## src/rtl/lsp_pkg.sv

```systemverilog
// Shared definitions for the LSP composition block: vector sizes, address
// field widths and the controller state encoding.
package lsp_pkg;

    localparam int M      = 10;   // LSP coefficients per frame
    localparam int MA_NP  = 4;    // MA predictor history depth
    localparam int ADDR_W = 12;   // memory address width
    localparam int J_W    = 4;    // coefficient index field width
    localparam int K_W    = 2;    // history index field width

    typedef enum logic [2:0] {
        S_IDLE   = 3'd0,
        S_MULT   = 3'd1,
        S_MAC    = 3'd2,
        S_WRITE  = 3'd3,
        S_UPD_RD = 3'd4,
        S_UPD_WR = 3'd5,
        S_DONE   = 3'd6
    } state_t;

endpackage

```

## src/rtl/lsp_addr_gen.sv

```systemverilog
// Address formation for the LSP composition block. Read-side encodings use
// the read indices (rj, rk); write-side encodings use the write indices
// (wj, wk) so the controller can read ahead while writing the current element.
module lsp_addr_gen
    import lsp_pkg::*;
(
    input  logic [ADDR_W-1:0] lspele,
    input  logic [ADDR_W-1:0] freq_prev,
    input  logic [ADDR_W-1:0] lsp,
    input  logic [ADDR_W-1:0] fgAddr,
    input  logic [ADDR_W-1:0] fg_sumAddr,
    input  logic [J_W-1:0]    rj,
    input  logic [K_W-1:0]    rk,
    input  logic [J_W-1:0]    wj,
    input  logic [K_W-1:0]    wk,
    output logic [ADDR_W-1:0] lspele_addr,
    output logic [ADDR_W-1:0] fp_rd_addr,
    output logic [ADDR_W-1:0] fg_addr,
    output logic [ADDR_W-1:0] fg_sum_addr,
    output logic [ADDR_W-1:0] lsp_addr,
    output logic [ADDR_W-1:0] fp_wr_addr
);

    // Low base bits are replaced by the index fields.
    logic unused_s;

    assign lspele_addr = {lspele[11:4], rj};
    assign fp_rd_addr  = {freq_prev[11:6], rj, rk};
    assign fg_addr     = {fgAddr[11:6], rk, rj};
    assign fg_sum_addr = {fg_sumAddr[11:4], rj};
    assign lsp_addr    = {lsp[11:4], wj};
    assign fp_wr_addr  = {freq_prev[11:6], wj, wk};
    assign unused_s    = ^{lspele[3:0], freq_prev[5:0], lsp[3:0], fgAddr[5:0], fg_sumAddr[3:0]};

endmodule

```

## src/rtl/lsp_prev_compose.sv

```systemverilog
// LSP composition from MA prediction: lsp[j] = (lsp_ele[j]*fg_sum[j] +
// sum_k freq_prev[k][j]*fg[k][j]) >> 16, using shared saturating math units
// and synchronous-read scratch/constant memories.
// Optional build macro LSP_PREV_UPDATE_EN adds the freq_prev history shift.
module lsp_prev_compose
    import lsp_pkg::*;
(
    input  logic        clk,
    input  logic        reset,
    input  logic        start,
    output logic        done,
    input  logic [11:0] lspele,
    input  logic [11:0] freq_prev,
    input  logic [11:0] lsp,
    input  logic [11:0] fgAddr,
    input  logic [11:0] fg_sumAddr,
    output logic [11:0] readAddr,
    input  logic [31:0] readIn,
    output logic [11:0] writeAddr,
    output logic [31:0] writeOut,
    output logic        writeEn,
    output logic [11:0] constantMemAddr,
    input  logic [31:0] constantMemIn,
    output logic [15:0] L_mult_a,
    output logic [15:0] L_mult_b,
    input  logic [31:0] L_mult_in,
    output logic [15:0] L_mac_a,
    output logic [15:0] L_mac_b,
    output logic [31:0] L_mac_c,
    input  logic [31:0] L_mac_in
);

    state_t      state_r;
    logic [3:0]  j_r;        // 0..10
    logic [2:0]  k_r;        // 0..4
    logic [31:0] acc_r;
    logic        done_r;
    logic        wen_r;

    logic [3:0]  rj_s;
    logic [1:0]  rk_s;
    logic [11:0] lspele_a_s, fp_rd_a_s, fg_a_s, fg_sum_a_s, lsp_a_s, fp_wr_a_s;
    logic        unused_s;

    assign done     = done_r;
    assign writeEn  = wen_r;
    assign unused_s = ^{readIn[31:16], constantMemIn[31:16]};

    lsp_addr_gen u_addr (
        .lspele      (lspele),
        .freq_prev   (freq_prev),
        .lsp         (lsp),
        .fgAddr      (fgAddr),
        .fg_sumAddr  (fg_sumAddr),
        .rj          (rj_s),
        .rk          (rk_s),
        .wj          (j_r),
        .wk          (k_r[1:0]),
        .lspele_addr (lspele_a_s),
        .fp_rd_addr  (fp_rd_a_s),
        .fg_addr     (fg_a_s),
        .fg_sum_addr (fg_sum_a_s),
        .lsp_addr    (lsp_a_s),
        .fp_wr_addr  (fp_wr_a_s)
    );

    // Read-ahead indices: each state addresses the operands of the next state.
    always_comb begin
        rj_s = j_r;
        rk_s = 2'd0;
        case (state_r)
            S_MAC:    rk_s = k_r[1:0] + 2'd1;
            S_WRITE:  rj_s = j_r + 4'd1;
            S_UPD_RD: rk_s = k_r[1:0] - 2'd1;
            default:  rk_s = 2'd0;
        endcase
    end

    // Memory address and write-data selection by state.
    always_comb begin
        readAddr        = 12'h000;
        constantMemAddr = 12'h000;
        writeAddr       = 12'h000;
        writeOut        = 32'h0000_0000;
        case (state_r)
            S_IDLE, S_WRITE: begin
                readAddr        = lspele_a_s;
                constantMemAddr = fg_sum_a_s;
                if (state_r == S_WRITE) begin
                    writeAddr = lsp_a_s;
                    writeOut  = {16'h0000, acc_r[31:16]};
                end else begin
                    writeAddr = 12'h000;
                    writeOut  = 32'h0000_0000;
                end
            end
            S_MULT, S_MAC: begin
                readAddr        = fp_rd_a_s;
                constantMemAddr = fg_a_s;
            end
            S_UPD_RD: begin
                if (k_r == 3'd0) begin
                    readAddr = lspele_a_s;
                end else begin
                    readAddr = fp_rd_a_s;
                end
            end
            S_UPD_WR: begin
                writeAddr = fp_wr_a_s;
                writeOut  = {16'h0000, readIn[15:0]};
            end
            default: begin
                readAddr        = 12'h000;
                constantMemAddr = 12'h000;
            end
        endcase
    end

    // Math operands are driven only in the state that consumes the result.
    always_comb begin
        L_mult_a = 16'h0000;
        L_mult_b = 16'h0000;
        L_mac_a  = 16'h0000;
        L_mac_b  = 16'h0000;
        L_mac_c  = 32'h0000_0000;
        if (state_r == S_MULT) begin
            L_mult_a = readIn[15:0];
            L_mult_b = constantMemIn[15:0];
        end else if (state_r == S_MAC) begin
            L_mac_a = readIn[15:0];
            L_mac_b = constantMemIn[15:0];
            L_mac_c = acc_r;
        end else begin
            L_mult_a = 16'h0000;
            L_mac_c  = 32'h0000_0000;
        end
    end

    // Controller: state, counters, accumulator and registered strobes.
    always_ff @(posedge clk or negedge reset) begin
        if (!reset) begin
            state_r <= S_IDLE;
            j_r     <= 4'd0;
            k_r     <= 3'd0;
            acc_r   <= 32'h0000_0000;
            done_r  <= 1'b0;
            wen_r   <= 1'b0;
        end else begin
            done_r <= 1'b0;
            wen_r  <= 1'b0;
            case (state_r)
                S_IDLE: begin
                    if (start) begin
                        state_r <= S_MULT;
                    end else begin
                        state_r <= S_IDLE;
                    end
                end
                S_MULT: begin
                    acc_r   <= L_mult_in;
                    k_r     <= 3'd0;
                    state_r <= S_MAC;
                end
                S_MAC: begin
                    acc_r <= L_mac_in;
                    k_r   <= k_r + 3'd1;
                    if (k_r == 3'(MA_NP - 1)) begin
                        state_r <= S_WRITE;
                        wen_r   <= 1'b1;
                    end else begin
                        state_r <= S_MAC;
                    end
                end
                S_WRITE: begin
                    j_r <= j_r + 4'd1;
                    if (j_r == 4'(M - 1)) begin
`ifdef LSP_PREV_UPDATE_EN
                        j_r     <= 4'd0;
                        k_r     <= 3'(MA_NP - 1);
                        state_r <= S_UPD_RD;
`else
                        done_r  <= 1'b1;
                        state_r <= S_DONE;
`endif
                    end else begin
                        state_r <= S_MULT;
                    end
                end
`ifdef LSP_PREV_UPDATE_EN
                S_UPD_RD: begin
                    wen_r   <= 1'b1;
                    state_r <= S_UPD_WR;
                end
                S_UPD_WR: begin
                    if (j_r == 4'(M - 1)) begin
                        j_r <= 4'd0;
                        if (k_r == 3'd0) begin
                            done_r  <= 1'b1;
                            state_r <= S_DONE;
                        end else begin
                            k_r     <= k_r - 3'd1;
                            state_r <= S_UPD_RD;
                        end
                    end else begin
                        j_r     <= j_r + 4'd1;
                        state_r <= S_UPD_RD;
                    end
                end
`endif
                S_DONE: begin
                    j_r     <= 4'd0;
                    k_r     <= 3'd0;
                    state_r <= S_IDLE;
                end
                default: state_r <= S_IDLE;
            endcase
        end
    end

endmodule

```

## config.mk

```make
export PLATFORM = ihp-sg13g2
export DESIGN_NAME = lsp_prev_compose
export DESIGN_NICKNAME = d
export VERILOG_FILES = /design/src/rtl/lsp_pkg.sv /design/src/rtl/lsp_addr_gen.sv /design/src/rtl/lsp_prev_compose.sv
export SDC_FILE = /design/constraint.sdc
export NUM_CORES = 1
export LEC_CHECK = 0
export BUFFER_PORTS_ARGS = -buffer_cell sg13g2_buf_2
export CAP_MARGIN = 20
export CORE_ASPECT_RATIO = 0.6
export CORE_MARGIN = 20
export CORE_UTILIZATION = 45
export CTS_BUF_LIST = sg13g2_buf_2
export DETAILED_ROUTE_END_ITERATION = 8
export HOLD_SLACK_MARGIN = 0.12
export MAX_ROUTING_LAYER = Metal4
export PLACE_DENSITY = 0.87
export SYNTH_ARGS = -nofsm -noshare
export SYNTH_HDL_FRONTEND = slang
export SYNTH_SLANG_ARGS = --single-unit
```

## constraint.sdc

```tcl
create_clock -name clk -period 2.3 [get_ports clk]
set_input_delay 0.46 -clock clk [delete_from_list [all_inputs] [get_ports clk]]
set_output_delay 0.46 -clock clk [all_outputs]
set_load 0.005 [all_outputs]
```

## ihp-sg13g2_excerpts/config.mk

```make
# From ihp-sg13g2/config.mk (excerpt)
# A value set with ?= is a default, which the design's own settings replace.
export DONT_USE_CELLS += \
sg13g2_lgcp_1 \
sg13g2_sighold \
sg13g2_slgcp_1 \
sg13g2_dfrbp_2
export CORE_MARGIN ?= 17.5
export PLACE_DENSITY ?= 0.65
export MIN_ROUTING_LAYER    ?= Metal2
export MAX_ROUTING_LAYER    ?= Metal5
```

## ihp-sg13g2_excerpts/tech.lef

```lef
# From ihp-sg13g2/lef/sg13g2_tech.lef (excerpt)
LAYER Metal1
  TYPE ROUTING ;
  DIRECTION HORIZONTAL ;
  PITCH 0.42 ;
  WIDTH 0.16 ;
END Metal1
LAYER Metal2
  TYPE ROUTING ;
  DIRECTION VERTICAL ;
  PITCH 0.48 ;
  WIDTH 0.20 ;
END Metal2
LAYER Metal3
  TYPE ROUTING ;
  DIRECTION HORIZONTAL ;
  PITCH 0.42 ;
  WIDTH 0.20 ;
END Metal3
LAYER Metal4
  TYPE ROUTING ;
  DIRECTION VERTICAL ;
  PITCH 0.48 ;
  WIDTH 0.20 ;
END Metal4
LAYER Metal5
  TYPE ROUTING ;
  DIRECTION HORIZONTAL ;
  PITCH 0.42 ;
  WIDTH 0.20 ;
END Metal5
# From ihp-sg13g2/lef/sg13g2_stdcell.lef (excerpt)
SITE CoreSite
  CLASS CORE ;
  SIZE 0.48 BY 3.78 ;
END CoreSite
```

## ihp-sg13g2_excerpts/setRC.tcl

```tcl
# From ihp-sg13g2/setRC.tcl (excerpt)
# Resistance in kohm and capacitance in pF, per um of wire. Final timing uses extracted values instead.
set_layer_rc -layer Metal2 -resistance 2.53519E-03 -capacitance 1.69121E-04
set_layer_rc -layer Metal3 -resistance 1.54329E-03 -capacitance 1.82832E-04
set_layer_rc -layer Metal4 -resistance 6.31424E-04 -capacitance 1.66454E-04
set_layer_rc -layer Metal5 -resistance 6.84051E-04 -capacitance 8.57431E-05
set_wire_rc -signal -resistance 2.07259E-03 -capacitance 1.73072E-04
set_wire_rc -clock -resistance 2.48603E-03 -capacitance 1.44812E-04
```

## ihp-sg13g2_excerpts/cells.lib

```liberty
/* Excerpt of the cell library that the flow read, with its values unchanged. Cells: for some kinds
   of gate, the type with the most instances after synthesis of run 1. Some cells of the worst setup
   path after layout of run 1 are included. Delay tables are given for some arcs of that path. Where
   several tables fit an arc's edges, the slowest sets its delay; tables that set no delay on this
   path are left out. Everything else is left out. */
/* ihp-sg13g2/lib/sg13g2_stdcell_typ_1p20V_25C.lib */
library (sg13g2_stdcell_typ_1p20V_25C) {
  delay_model : table_lookup;
  capacitive_load_unit (1,pf);
  leakage_power_unit : "1pW";
  time_unit : "1ns";
  voltage_unit : "1V";
  nom_temperature : 25;
  nom_voltage : 1.2;
  operating_conditions (sg13g2_stdcell_typ_1p20V_25C) {
    process : 1;
    temperature : 25;
    voltage : 1.2;
  }
  lu_table_template (TIMING_DELAY_7x7ds1) {
    variable_1 : input_net_transition;
    variable_2 : total_output_net_capacitance;
  }
  cell (sg13g2_and2_1) {
    area : 9.072;
    cell_leakage_power : 137.61;
    pin (X) {
      direction : "output";
      function : "(A*B)";
    }
    pin (A) {
      direction : "input";
      capacitance : 0.00254256;
    }
    pin (B) {
      direction : "input";
      capacitance : 0.00253612;
    }
  }
  cell (sg13g2_dfrbpq_1) {
    area : 48.9888;
    cell_leakage_power : 510.516;
    pin (Q) {
      direction : "output";
      function : "IQ";
    }
    pin (CLK) {
      direction : "input";
      capacitance : 0.00276968;
    }
    pin (D) {
      direction : "input";
      capacitance : 0.00141962;
    }
    pin (RESET_B) {
      direction : "input";
      capacitance : 0.00508666;
    }
    ff (IQ,IQN) {
      clear : "RESET_B'";
      clocked_on : "CLK";
      next_state : "D";
    }
  }
  cell (sg13g2_mux2_1) {
    area : 18.144;
    cell_leakage_power : 246.339;
    pin (X) {
      direction : "output";
      function : "(!S*A0)+(S*A1)";
      timing () {
        related_pin : "S";
        timing_sense : negative_unate;
        timing_type : combinational;
        when : "(A0 * !A1)";
        cell_fall (TIMING_DELAY_7x7ds1) {
          index_1 ("0.0186, 0.0966, 0.174, 0.3294, 0.6408, 1.263, 2.5074");
          index_2 ("0.001, 0.0234, 0.039, 0.0648, 0.108, 0.18, 0.3");
          values ( \
            "0.138607, 0.204684, 0.240811, 0.299048, 0.395457, 0.555442, 0.821987", \
            "0.171992, 0.237997, 0.274246, 0.332492, 0.428918, 0.58914, 0.855724", \
            "0.193266, 0.259153, 0.295551, 0.353757, 0.450214, 0.610351, 0.876965", \
            "0.223782, 0.289763, 0.326061, 0.384371, 0.480781, 0.640974, 0.90745", \
            "0.268417, 0.334422, 0.370815, 0.429111, 0.525507, 0.685743, 0.952196", \
            "0.330238, 0.396961, 0.433315, 0.491585, 0.588106, 0.748273, 1.01484", \
            "0.412935, 0.481315, 0.517845, 0.576458, 0.672935, 0.833431, 1.0999" \
          );
        }
      }
    }
    pin (A0) {
      direction : "input";
      capacitance : 0.00278055;
    }
    pin (A1) {
      direction : "input";
      capacitance : 0.00288461;
    }
    pin (S) {
      direction : "input";
      capacitance : 0.00505031;
    }
  }
  cell (sg13g2_nand2_2) {
    area : 10.8864;
    pin (Y) {
      direction : "output";
      function : "!(A*B)";
      timing () {
        related_pin : "B";
        timing_sense : negative_unate;
        timing_type : combinational;
        cell_rise (TIMING_DELAY_7x7ds1) {
          index_1 ("0.0186, 0.0966, 0.174, 0.3294, 0.6408, 1.263, 2.5074");
          index_2 ("0.001, 0.0468, 0.078, 0.1296, 0.216, 0.36, 0.6");
          values ( \
            "0.0246127, 0.0903247, 0.133784, 0.205462, 0.325464, 0.525477, 0.858124", \
            "0.0487727, 0.133504, 0.17829, 0.250165, 0.370137, 0.570481, 0.902809", \
            "0.0611994, 0.168046, 0.21761, 0.292105, 0.412426, 0.612261, 0.945095", \
            "0.0776601, 0.22231, 0.28416, 0.370306, 0.49817, 0.700453, 1.03333", \
            "0.0970966, 0.301209, 0.384331, 0.496352, 0.649772, 0.871069, 1.21215", \
            "0.117837, 0.402762, 0.52099, 0.672913, 0.87744, 1.15228, 1.53852", \
            "0.135257, 0.528177, 0.697817, 0.918504, 1.20165, 1.57283, 2.06489" \
          );
        }
      }
    }
    pin (A) {
      direction : "input";
      capacitance : 0.00559162;
    }
    pin (B) {
      direction : "input";
      capacitance : 0.00571313;
    }
  }
}
```

; Cells and area after synthesis of run 1, for the excerpt's cell types
[synth_cell_usage]
columns = lib_cell, n, total_area_um2
row1 = and2_1, 99, 898.1
row2 = mux2_1, 73, 1324.5
row3 = dfrbpq_1, 43, 2106.5
row4 = nand2_2, 4, 43.5
row5 = types not in the excerpt (25), 275, 2651.1
row6 = all cells, 494, 7023.8

; Slew, load and delay along the final worst setup path of run 1
; With extracted wires. A load is pins plus wire; the timer also models wire resistance, so a delay can differ from the table's value at that load.
[layout_launch]
path_type = reg-to-output
launch_clk_at_ns = 0.2442
[layout_path_arcs]
columns = lib_cell, pins, edge_in_out, input_wire_delay_ns, in_slew_ns, fanout, output_load_pF, arc_delay_ns
row1 = dfrbpq_1, CLK to Q, rise to rise, 0.0000, 0.0728, 2, 0.0064, 0.1984
row2 = buf_1, A to X, rise to rise, 0.0000, 0.0367, 8, 0.0417, 0.1740
row3 = xnor2_1, A to Y, rise to rise, 0.0008, 0.1750, 7, 0.0459, 0.3772
row4 = buf_2, A to X, rise to rise, 0.0007, 0.3973, 8, 0.0423, 0.2340
row5 = mux2_1, S to X, rise to fall, 0.0004, 0.1022, 1, 0.0062, 0.1887
row6 = nand2_2, B to Y, fall to rise, 0.0000, 0.0428, 1, 0.0043, 0.0373
row7 = o21ai_1, B1 to Y, rise to fall, 0.0000, 0.0274, 1, 0.0040, 0.0458
row8 = buf_2, A to X, fall to fall, 0.0000, 0.0608, 1, 0.0096, 0.0924
[layout_capture]
arrival_ns = 1.5941
required_ns = 1.8400
setup_slack_ns = 0.2459

==> results.txt, run 1 <==
Setup Skew - 0.0119 ns
Setup crit end kind - output port
Crit Path Category - flip-flop to output port
initial antenna violation count - 0
Mapped Cells - 494
crit path max fanout - 8
placed standard-cell area - 9490 sq um
DP HPWL - 21,300 microns
Final Max Tran Viols - 0
worst vdd ir - 1.75 mV
first-pass GRT wire length - 34,400 microns
Sw Pwr - 269 uW
final setup TNS - 0 ns
Final min period - 2.05 ns
Hold Crit Class - flip-flop to flip-flop
Max Fclk - 487 MHz
final hold vios - 0
post-synth top area cell - dfrbpq_1
GR peak layer - Metal2
Chip Height - 137 microns
startpoint types - flip-flop
io pins - 357
final setup fails - 0
Clock H-tree levels - 3
Clock Power Share - 16.7%
DR DRC count - 0
Hold Path Depth - 2
yosys warns - 1
Worst-Margin Slew - 0.397 ns
hold_buf cts - 0
total of flip-flops plus latches after synthesis - 43
drt total wl - 24,200 microns
crit share post-route - 89.3%
Post-Layout Cell Count - 818
clock sink count - 43
postcts setup bufs - 0
sequential fraction of the synthesis area - 30.0%
outcome - finished clean
CTS buffer count - 9
Power Total - 1.50 mW
die footprint - 27,500 sq um
Slew HR - 84.2%
crit path DAT - 1.59 ns
Metal3 Track Usage GR - 17.3%
DR WL/cell - 29.6 microns
placed insts - 804
Worst Reg-to-Reg Cells - 8
Metal4 usage - 0.100%
hold_sp - k_r[2]$_DFFE_PN0P_
GR Overflow Total - 0
leak pwr - 374 nW
clock-pin slew on the worst setup and hold paths - 0.07 ns
Sw Ratio - 17.9%
Worst Hold Path EP - k_r[2]$_DFFE_PN0P_
n_diodes - 0
Max clock buf depth - 2
post-synth cell types - 29
syn_area_per_cell - 14.2 sq um
DRT Pass-1 Iters - 4
number of tapcells - 0
Skew-Pair Late Insertion Delay - 0.24 ns
largest net degree at the start of global routing - 9
vias in the first global route - 4,669
Max Cap Viol - 0
row cnt - 24
hold_ws - 0.348 ns
Port Buffers - 284
pwr dens - 156 nW/um^2
RR Startpoint - state_r[0]$_DFF_PN0_
Synth area leaders - dfrbpq_1 30%, mux2_1 19%, and2_1 13%
Netlist Area Pre-Place - 7030 sq um
Initial DRC Count - 315
most common flop cell mapped by yosys - dfrbpq_1
cell area after layout - 9600 sq um
fraction of layout instances using a drive strength above 1 - 37.5%
Vias/cell - 5.53
DIE WIDTH - 201 microns
Final ANT Viol Nets - 0
GPL Wtd Cong - 0.792
Flop pwr share - 67.9%
clk root buf - buf_2
Yosys top cell area share - 30.0%
Metal2 Track Usage GR - 28.1%
r2r setup slk - 0.63 ns
P_int - 1.23 mW
Worst R2R End - acc_r[19]$_DFFE_PN0P_
Logic pwr share - 15.4%
max-fanout violation count - 0
Starting Density - 48.2%
CTS tree - done
Worst Setup SP - state_r[1]$_DFF_PN0_
RSZ-0062 raised after global routing - no
Filler cells - 791
core footprint - 14,600 sq um
via count - 4,521
Total Routing Usage GR - 15.4%
P&R area growth vs syn - 36.7%
Layout Nets - 1,006
Data required, critical path - 1.84 ns
-- layout make-up --
| type | count | area, sq um | area share [%] |
|---|---|---|---|
| repair buffers | 359 | 3150 | 32.8 |
| flip-flops and latches | 43 | 2110 | 21.9 |
| inverters | 34 | 187 | 1.95 |
| multi-input cells | 352 | 3930 | 40.9 |
| clock buffers | 9 | 81.6 | 0.850 |
| clock inverters | 5 | 27.2 | 0.283 |
| tie cells | 16 | 116 | 1.21 |
-- worst max-delay path: stages (launching register included) --
cell and delay (ns):
dfrbpq_1 0.20, buf_1 0.17, xnor2_1 0.38, buf_2 0.23, mux2_1 0.19, nand2_2 0.04, o21ai_1 0.05, buf_2 0.09
-- logic make-up after synthesis --
kind of cell	Yosys count	share of synthesized area [%]
simple gates	182	22.6
compound gates	88	12.6
flops	43	30.0
mux	73	18.9
buf+inv	98	14.1
other cells	1	0.103
xor+xnor	9	1.86
-- flip-flops by register name, summed over array words and instances, names as in the netlist --
register / cells
acc_r: 32
k_r: 3
j_r: 4
writeEn: 1
done: 1
state_r: 2
-- metrics by stage --
stage | utilization, % | worst slack [ns]
4_1_cts | 65.8 | 0.149
3_5_place_dp | 65.0 | 0.466
5_1_grt | 65.8 | 0.0733
6_report | 65.8 | 0.246
2_1_floorplan | - | 0.968
3_3_place_gp | 65.0 | 0.492
-- cells in the mapped netlist, types with 4 or more instances --
| cell | n |
|---|---|
| nand3_1 | 6 |
| buf_4 | 9 |
| nand2b_1 | 7 |
| nand2_1 | 29 |
| and2_1 | 99 |
| a22oi_1 | 40 |
| nor2_1 | 21 |
| nor3_1 | 4 |
| xnor2_1 | 5 |
| dfrbpq_1 | 43 |
| buf_1 | 26 |
| mux2_1 | 73 |
| buf_2 | 17 |
| buf_8 | 10 |
| nand2_2 | 4 |
| inv_1 | 33 |
| xor2_1 | 4 |
| o21ai_1 | 28 |
| a21oi_1 | 17 |
-- layer usage --
| layer | routed length [microns] | vias to the layer above |
|---|---|---|
| Metal5 | 0 | - |
| Metal4 | 579 | 0 |
| Metal3 | 10400 | 117 |
| Metal2 | 13200 | 2120 |
| Metal1 | - | 2284 |
-- what timing repair did --
action / CTS / global route
resized for setup: 0 / 2
endpoints found under the hold margin: 0 / 0
setup endpoints to repair: 0 / 7
-- placed cells by master (no fill, tap or decap) --
cell        n
a21o_1      2
a21oi_1    17
a221oi_1    1
a22oi_1    40
and2_1     99
buf_1      69
buf_2     297
buf_4       1
buf_8       1
dfrbpq_1   43
inv_1      38
inv_2       1
mux2_1     73
nand2_1    29
nand2_2     4
nand2b_1    7
nand3_1     6
nand3b_1    3
nand4_1     2
nor2_1     19
nor2_2      2
nor2b_1     3
nor2b_2     1
nor3_1      4
o21ai_1    28
or2_1       3
tielo      16
xnor2_1     5
xor2_1      4
-- worst max path at each step --
stage	endpoint	slack (ns)
final	readAddr[6]	0.25
after global routing	readAddr[6]	0.07
after CTS	L_mac_c[31]	0.15
after detailed placement	writeOut[10]	0.47
after global placement	writeOut[7]	0.49
after floorplan	readAddr[10]	0.97
-- power groups by stage --
stage	clock, mW	sequential (mW)	combinational (mW)
after global routing	0.289	1.02	0.248
after floorplan	0	1.03	0.0761
after detailed placement	0	1.03	0.228
after CTS	0.259	1.02	0.229
after global placement	0	1.03	0.218
final	0.250	1.02	0.230
(Power assumes the default switching activity.)
==> inputs of run 2 (changes only) <==
==> constraint.sdc (replaced) <==
create_clock -name clk -period 2.3 [get_ports clk]
set_input_delay 0.23 -clock clk [delete_from_list [all_inputs] [get_ports clk]]
set_output_delay 0.23 -clock clk [all_outputs]
set_load 0.005 [all_outputs]
==> results.txt, run 2 (synthesis results as in run 1) <==
outcome - finished clean
final setup TNS - 0 ns (unchanged)
Data required, critical path - 2.07 ns (+0.23 ns)
RSZ-0062 raised after global routing - no
Chip Height - 137 microns (unchanged)
crit share post-route - 84.7% (-4.6 points)
Setup crit end kind - output port
core footprint - 14,600 sq um (unchanged)
Initial DRC Count - 310 (-1.6%)
Final Max Tran Viols - 0 (unchanged)
leak pwr - 378 nW (+1.1%)
Power Total - 1.50 mW (-0.20%)
CTS tree - done
DRT Pass-1 Iters - 5 (+1)
DIE WIDTH - 201 microns (unchanged)
max reg flops - 32 (unchanged)
Slew HR - 85.6% (+1.4 points)
die footprint - 27,500 sq um (unchanged)
Metal2 Track Usage GR - 28.1% (about the same)
Top Registers - acc_r (32), j_r (4), k_r (3)
most flop-heavy register - acc_r
Final min period - 1.95 ns (-0.105 ns)
crit path DAT - 1.72 ns (+0.13 ns)
placed standard-cell area - 9490 sq um (about the same)
Clock H-tree levels - 3 (unchanged)
vias in the first global route - 4,609 (-1.3%)
clk root buf - buf_2
Setup Skew - 0.0145 ns (+0.00257 ns)
first-pass GRT wire length - 34,100 microns (-1.0%)
Starting Density - 48.2% (unchanged)
clock-pin slew on the worst setup and hold paths - 0.08 ns (about the same)
Worst-Margin Slew - 0.362 ns (-0.0357 ns)
crit-path leading delay family - buffers and inverters
max-fanout violation count - 0 (unchanged)
Critical Path Slowest Stage Cell - buf_1
GPL Wtd Cong - 0.805 (+1.7%)
io pins - 357 (unchanged)
cell area after layout - 9620 sq um (+0.15%)
commonest non-fill, non-tap cell in the layout - buf_2
startpoint types - flip-flop
Metal4 usage - 0.100% (unchanged)
Filler cells - 772 (-2.4%)
initial antenna violation count - 0 (unchanged)
cell mode on critical path - buf_1
CP Cell Sequence - buf_1 -> nand2_1 -> nor2_1 -> buf_1 -> buf_1 -> a22oi_1 -> inv_1 -> buf_2
Max clock buf depth - 2 (unchanged)
GR peak layer - Metal2
Max Cap Viol - 0 (unchanged)
drt total wl - 24,000 microns (-0.98%)
delay of the slowest critical-path stage - 0.26 ns (-0.12 ns)
most frequent cells in the layout - 297 x buf_2, 99 x and2_1, 75 x buf_1
n_diodes - 0 (unchanged)
Metal3 Track Usage GR - 17.2% (-0.18 points)
Skew-Pair Late Insertion Delay - 0.25 ns (about the same)
row cnt - 24 (unchanged)
Max Fclk - 513 MHz (+5.4%)
DP HPWL - 21,000 microns (-1.1%)
GR Overflow Total - 0 (unchanged)
final setup fails - 0 (unchanged)
Layout Nets - 1,011 (+0.50%)
worst vdd ir - 1.88 mV (+7.2%)
P&R area growth vs syn - 36.9%
hold_buf cts - 0 (unchanged)
largest net degree at the start of global routing - 9 (unchanged)
pwr dens - 155 nW/um^2 (-0.36%)
Crit Path Category - flip-flop to output port
Hold Crit Class - input pin to flip-flop
DR WL/cell - 29.1 microns (-1.6%)
fraction of layout instances using a drive strength above 1 - 36.8% (-0.71 points)
Vias/cell - 5.55 (+0.38%)
clock sink count - 43 (unchanged)
crit path max fanout - 8 (unchanged)
buffers and inverters on the worst path - 5 (+2)
postcts setup bufs - 0 (unchanged)
Port Buffers - 284 (unchanged)
Final ANT Viol Nets - 0 (unchanged)
CTS buffer count - 9 (unchanged)
post-cts resize count - 0 (unchanged)
number of tapcells - 0 (unchanged)
DR DRC count - 0 (unchanged)
Total Routing Usage GR - 15.3% (-0.065 points)
final hold vios - 0 (unchanged)
via count - 4,566 (+1.0%)
## run 2: worst register-to-register path, stage by stage (launching register included)
cell and delay (ns):
dfrbpq_1 0.20, buf_1 0.16, nor2b_2 0.17, and2_1 0.22, buf_1 0.21, buf_1 0.23
mux2_1 0.22, mux2_1 0.12
## run 2: per-layer routing
layer | routed length [microns] | vias to the layer above
Metal5 | 0 | -
Metal2 | 12900 | 2109
Metal1 | - | 2300
Metal4 | 761 | 0
Metal3 | 10300 | 157
## run 2: final cells by class
class	count	area (sq um)	share of cell area (%)
timing repair buffer	364	3170	33.0
inverter	34	187	1.94
clock inverter	5	27.2	0.283
multi-input combinational	352	3920	40.8
sequential	43	2110	21.9
tie	16	116	1.21
clock buffer	9	81.6	0.849
## run 2: per-stage QoR
step                utilization, %  hold slack (ns)  instances  setup WS (ns)
global placement              65.1            0.322        808          0.688
CTS                           65.8            0.151        822          0.358
global route                  65.9            0.121        823          0.173
detailed placement            65.1            0.330        808          0.662
finish                        65.9            0.166        823          0.351
floorplan                        -            0.297        509           1.20
## run 2: path summary, 6_finish.rpt
path | startpoint | endpoint | slack [ns] | depth (start not counted)
hold / removal | L_mac_in[24] | acc_r[24]$_DFFE_PN0P_ | 0.17 | 2
setup reg to reg | state_r[0]$_DFF_PN0_ | acc_r[15]$_DFFE_PN0P_ | 0.65 | 7
min in group asynchronous | reset | k_r[0]$_DFFE_PN0P_ | 0.19 | 1
setup / recovery | state_r[1]$_DFF_PN0_ | writeOut[7] | 0.35 | 8
hold reg to reg | k_r[2]$_DFFE_PN0P_ | k_r[2]$_DFFE_PN0P_ | 0.36 | 2
max in group asynchronous | reset | acc_r[31]$_DFFE_PN0P_ | 1.44 | 4
## run 2: power by group
part           total [mW]  internal [mW]  switching (mW)
combinational       0.230          0.140          0.0897
sequential           1.02           1.01          0.0121
clock               0.247         0.0840           0.162
total                1.50           1.23           0.264
==> inputs of run 3 (changes only) <==
CORE_UTILIZATION = 43   (was 45)
PLACE_DENSITY = 0.84   (was 0.87)
clock period = 1.8 ns   (was 2.3 ns; I/O delays follow)
==> results.txt, run 3 (synthesis results as in run 1) <==
most flop-heavy register - acc_r
crit share post-route - 93.6%
Initial DRC Count - 428 (+38%)
drt total wl - 26,400 microns (+10%)
fraction of layout instances using a drive strength above 1 - 36.9% (+0.11 points)
Starting Density - 45.2% (-3.0 points)
Max Fclk - 593 MHz
startpoint types - flip-flop
crit path max fanout - 8 (unchanged)
Final min period - 1.69 ns
Slew HR - 88.5% (+2.9 points)
core footprint - 15,600 sq um (+6.7%)
Top Registers - acc_r (32), j_r (4), k_r (3)
Vias/cell - 5.65 (+1.8%)
Post-Layout Cell Count - 853 (+3.6%)
Worst-Margin Slew - 0.289 ns (-0.0726 ns)
Final Max Tran Viols - 0 (unchanged)
cell mode on critical path - and2_1
RSZ-0062 raised after global routing - no
P&R area growth vs syn - 45.0%
Max Cap Viol - 0 (unchanged)
placed insts - 804 (-0.50%)
first-pass GRT wire length - 37,700 microns (+11%)
Port Buffers - 284 (unchanged)
delay of the slowest critical-path stage - 0.26 ns (about the same)
Multi-input gate area - 3930 sq um (+0.18%)
Max clock buf depth - 2 (unchanged)
Skew-Pair Late Insertion Delay - 0.26 ns (about the same)
cell area after layout - 10,200 sq um (+6.0%)
largest net degree at the start of global routing - 9 (unchanged)
clock sink count - 43 (unchanged)
pwr dens - 194 nW/um^2 (+25%)
max reg flops - 32 (unchanged)
Filler cells - 836 (+8.3%)
clock-pin slew on the worst setup and hold paths - 0.07 ns (about the same)
DP HPWL - 21,800 microns (+3.7%)
clk root buf - buf_2
via count - 4,818 (+5.5%)
DRT Pass-1 Iters - 5 (unchanged)
max-fanout violation count - 0 (unchanged)
CTS buffer count - 9 (unchanged)
hold_ws - 0.141 ns (-0.0249 ns)
Total Routing Usage GR - 16.2% (+0.88 points)
final hold vios - 0 (unchanged)
GPL Wtd Cong - 0.801 (-0.43%)
final setup TNS - 0 ns (unchanged)
vias in the first global route - 4,819 (+4.6%)
DR WL/cell - 31.0 microns (+6.2%)
final setup fails - 0 (unchanged)
Layout Nets - 1,041 (+3.0%)
Final ANT Viol Nets - 0 (unchanged)
Chip Height - 139 microns (+1.6%)
CTS tree - done
number of tapcells - 0 (unchanged)
Layout Utilization - 65.5% (-0.43 points)
outcome - finished clean
n_diodes - 0 (unchanged)
Critical Path Slowest Stage Cell - and2_1
initial antenna violation count - 0 (unchanged)
DR DRC count - 0 (unchanged)
Hold Crit Class - input pin to flip-flop
Clock H-tree levels - 3 (unchanged)
Data required, critical path - 1.62 ns (-0.45 ns)
die footprint - 28,500 sq um (+3.5%)
crit path DAT - 1.51 ns (-0.21 ns)
Crit Path Category - flip-flop to output port
placed standard-cell area - 9500 sq um (+0.13%)
CP Cell Sequence - inv_2 -> and2_1 -> buf_4 -> buf_1 -> and2_1 -> buf_2
register area - 2110 sq um (unchanged)
commonest non-fill, non-tap cell in the layout - buf_2
io pins - 357 (unchanged)
worst vdd ir - 2.28 mV (+21%)
row cnt - 25 (+4.2%)
leak pwr - 409 nW (+8.0%)
most frequent cells in the layout - 303 x buf_2, 99 x and2_1, 73 x mux2_1
Setup crit end kind - output port
DIE WIDTH - 205 microns (+1.8%)
Setup Skew - 0.0141 ns (-0.000369 ns)
GR Overflow Total - 0 (unchanged)
==> run 3: changes by cell type in the layout (fill, tap and decap cells not counted) <==
cell and change:
buf_8 +3, buf_2 +6, nor2_2 +2, buf_4 +1
dlygate4sd3_1 +31, nor2_1 -2, buf_1 -11
==> run 3: cell type report <==
type	count	share of cell area (%)
multi-input cells	352	38.6
inverters	34	1.83
clock buffers	9	0.801
flip-flops and latches	43	20.7
tie cells	16	1.14
repair buffers	394	36.7
clock inverters	5	0.267
==> run 3: what timing repair did <==
action | CTS | global route
setup buffers | 1 | 2
resized for setup | 1 | 5
pin swaps | 1 | 1
hold buffers | 28 | 4
hold endpoints to repair | 28 | 7
endpoints found under the setup margin | 2 | 38
==> run 3: where the power goes <==
part / total (mW) / switching [mW] / internal (mW)
registers: 1.30 / 0.0163 / 1.28
clock network: 0.328 / 0.220 / 0.108
logic: 0.344 / 0.128 / 0.215
==> run 3: path summary, 6_finish.rpt <==
| kind | startpoint | to | slack, ns | depth (start not counted) |
|---|---|---|---|---|
| min in group asynchronous | reset | acc_r[28]$_DFFE_PN0P_ | 0.51 | 2 |
| max reg2reg | done$_DFF_PN0_ | acc_r[26]$_DFFE_PN0P_ | 0.34 | 6 |
| min | L_mac_in[9] | acc_r[9]$_DFFE_PN0P_ | 0.14 | 2 |
| max in group asynchronous | reset | j_r[3]$_DFFE_PN0P_ | 0.73 | 4 |
| min reg2reg | k_r[2]$_DFFE_PN0P_ | k_r[2]$_DFFE_PN0P_ | 0.35 | 2 |
| max | done$_DFF_PN0_ | L_mult_a[11] | 0.11 | 6 |
==> run 3: per-stage QoR <==
stage / power (mW) / worst slack [ns]
6_report: 1.97 / 0.114
5_1_grt: 2.04 / 0.00809
4_1_cts: 1.97 / 0.0401
3_5_place_dp: 1.62 / 0.301
3_3_place_gp: 1.60 / 0.393
2_1_floorplan: 1.41 / 0.748
==> run 3: critical path: cells and delay by family (launching register included) <==
| kind | cells | cell delay (ns) |
|---|---|---|
| and+or+nand+nor | 2 | 0.41 |
| buffers and inverters | 4 | 0.60 |
| DFF | 1 | 0.24 |
==> run 3: per-layer routing <==
metal | vias up | part of all wire (%) | global-route usage [%] | wire, microns
Metal3 | 220 | 41 | 17.2 | 10700
Metal4 | 0 | 4.7 | 0.422 | 1230
Metal2 | 2247 | 55 | 30.8 | 14400
Metal5 | - | 0 | - | 0
Metal1 | 2351 | - | - | -
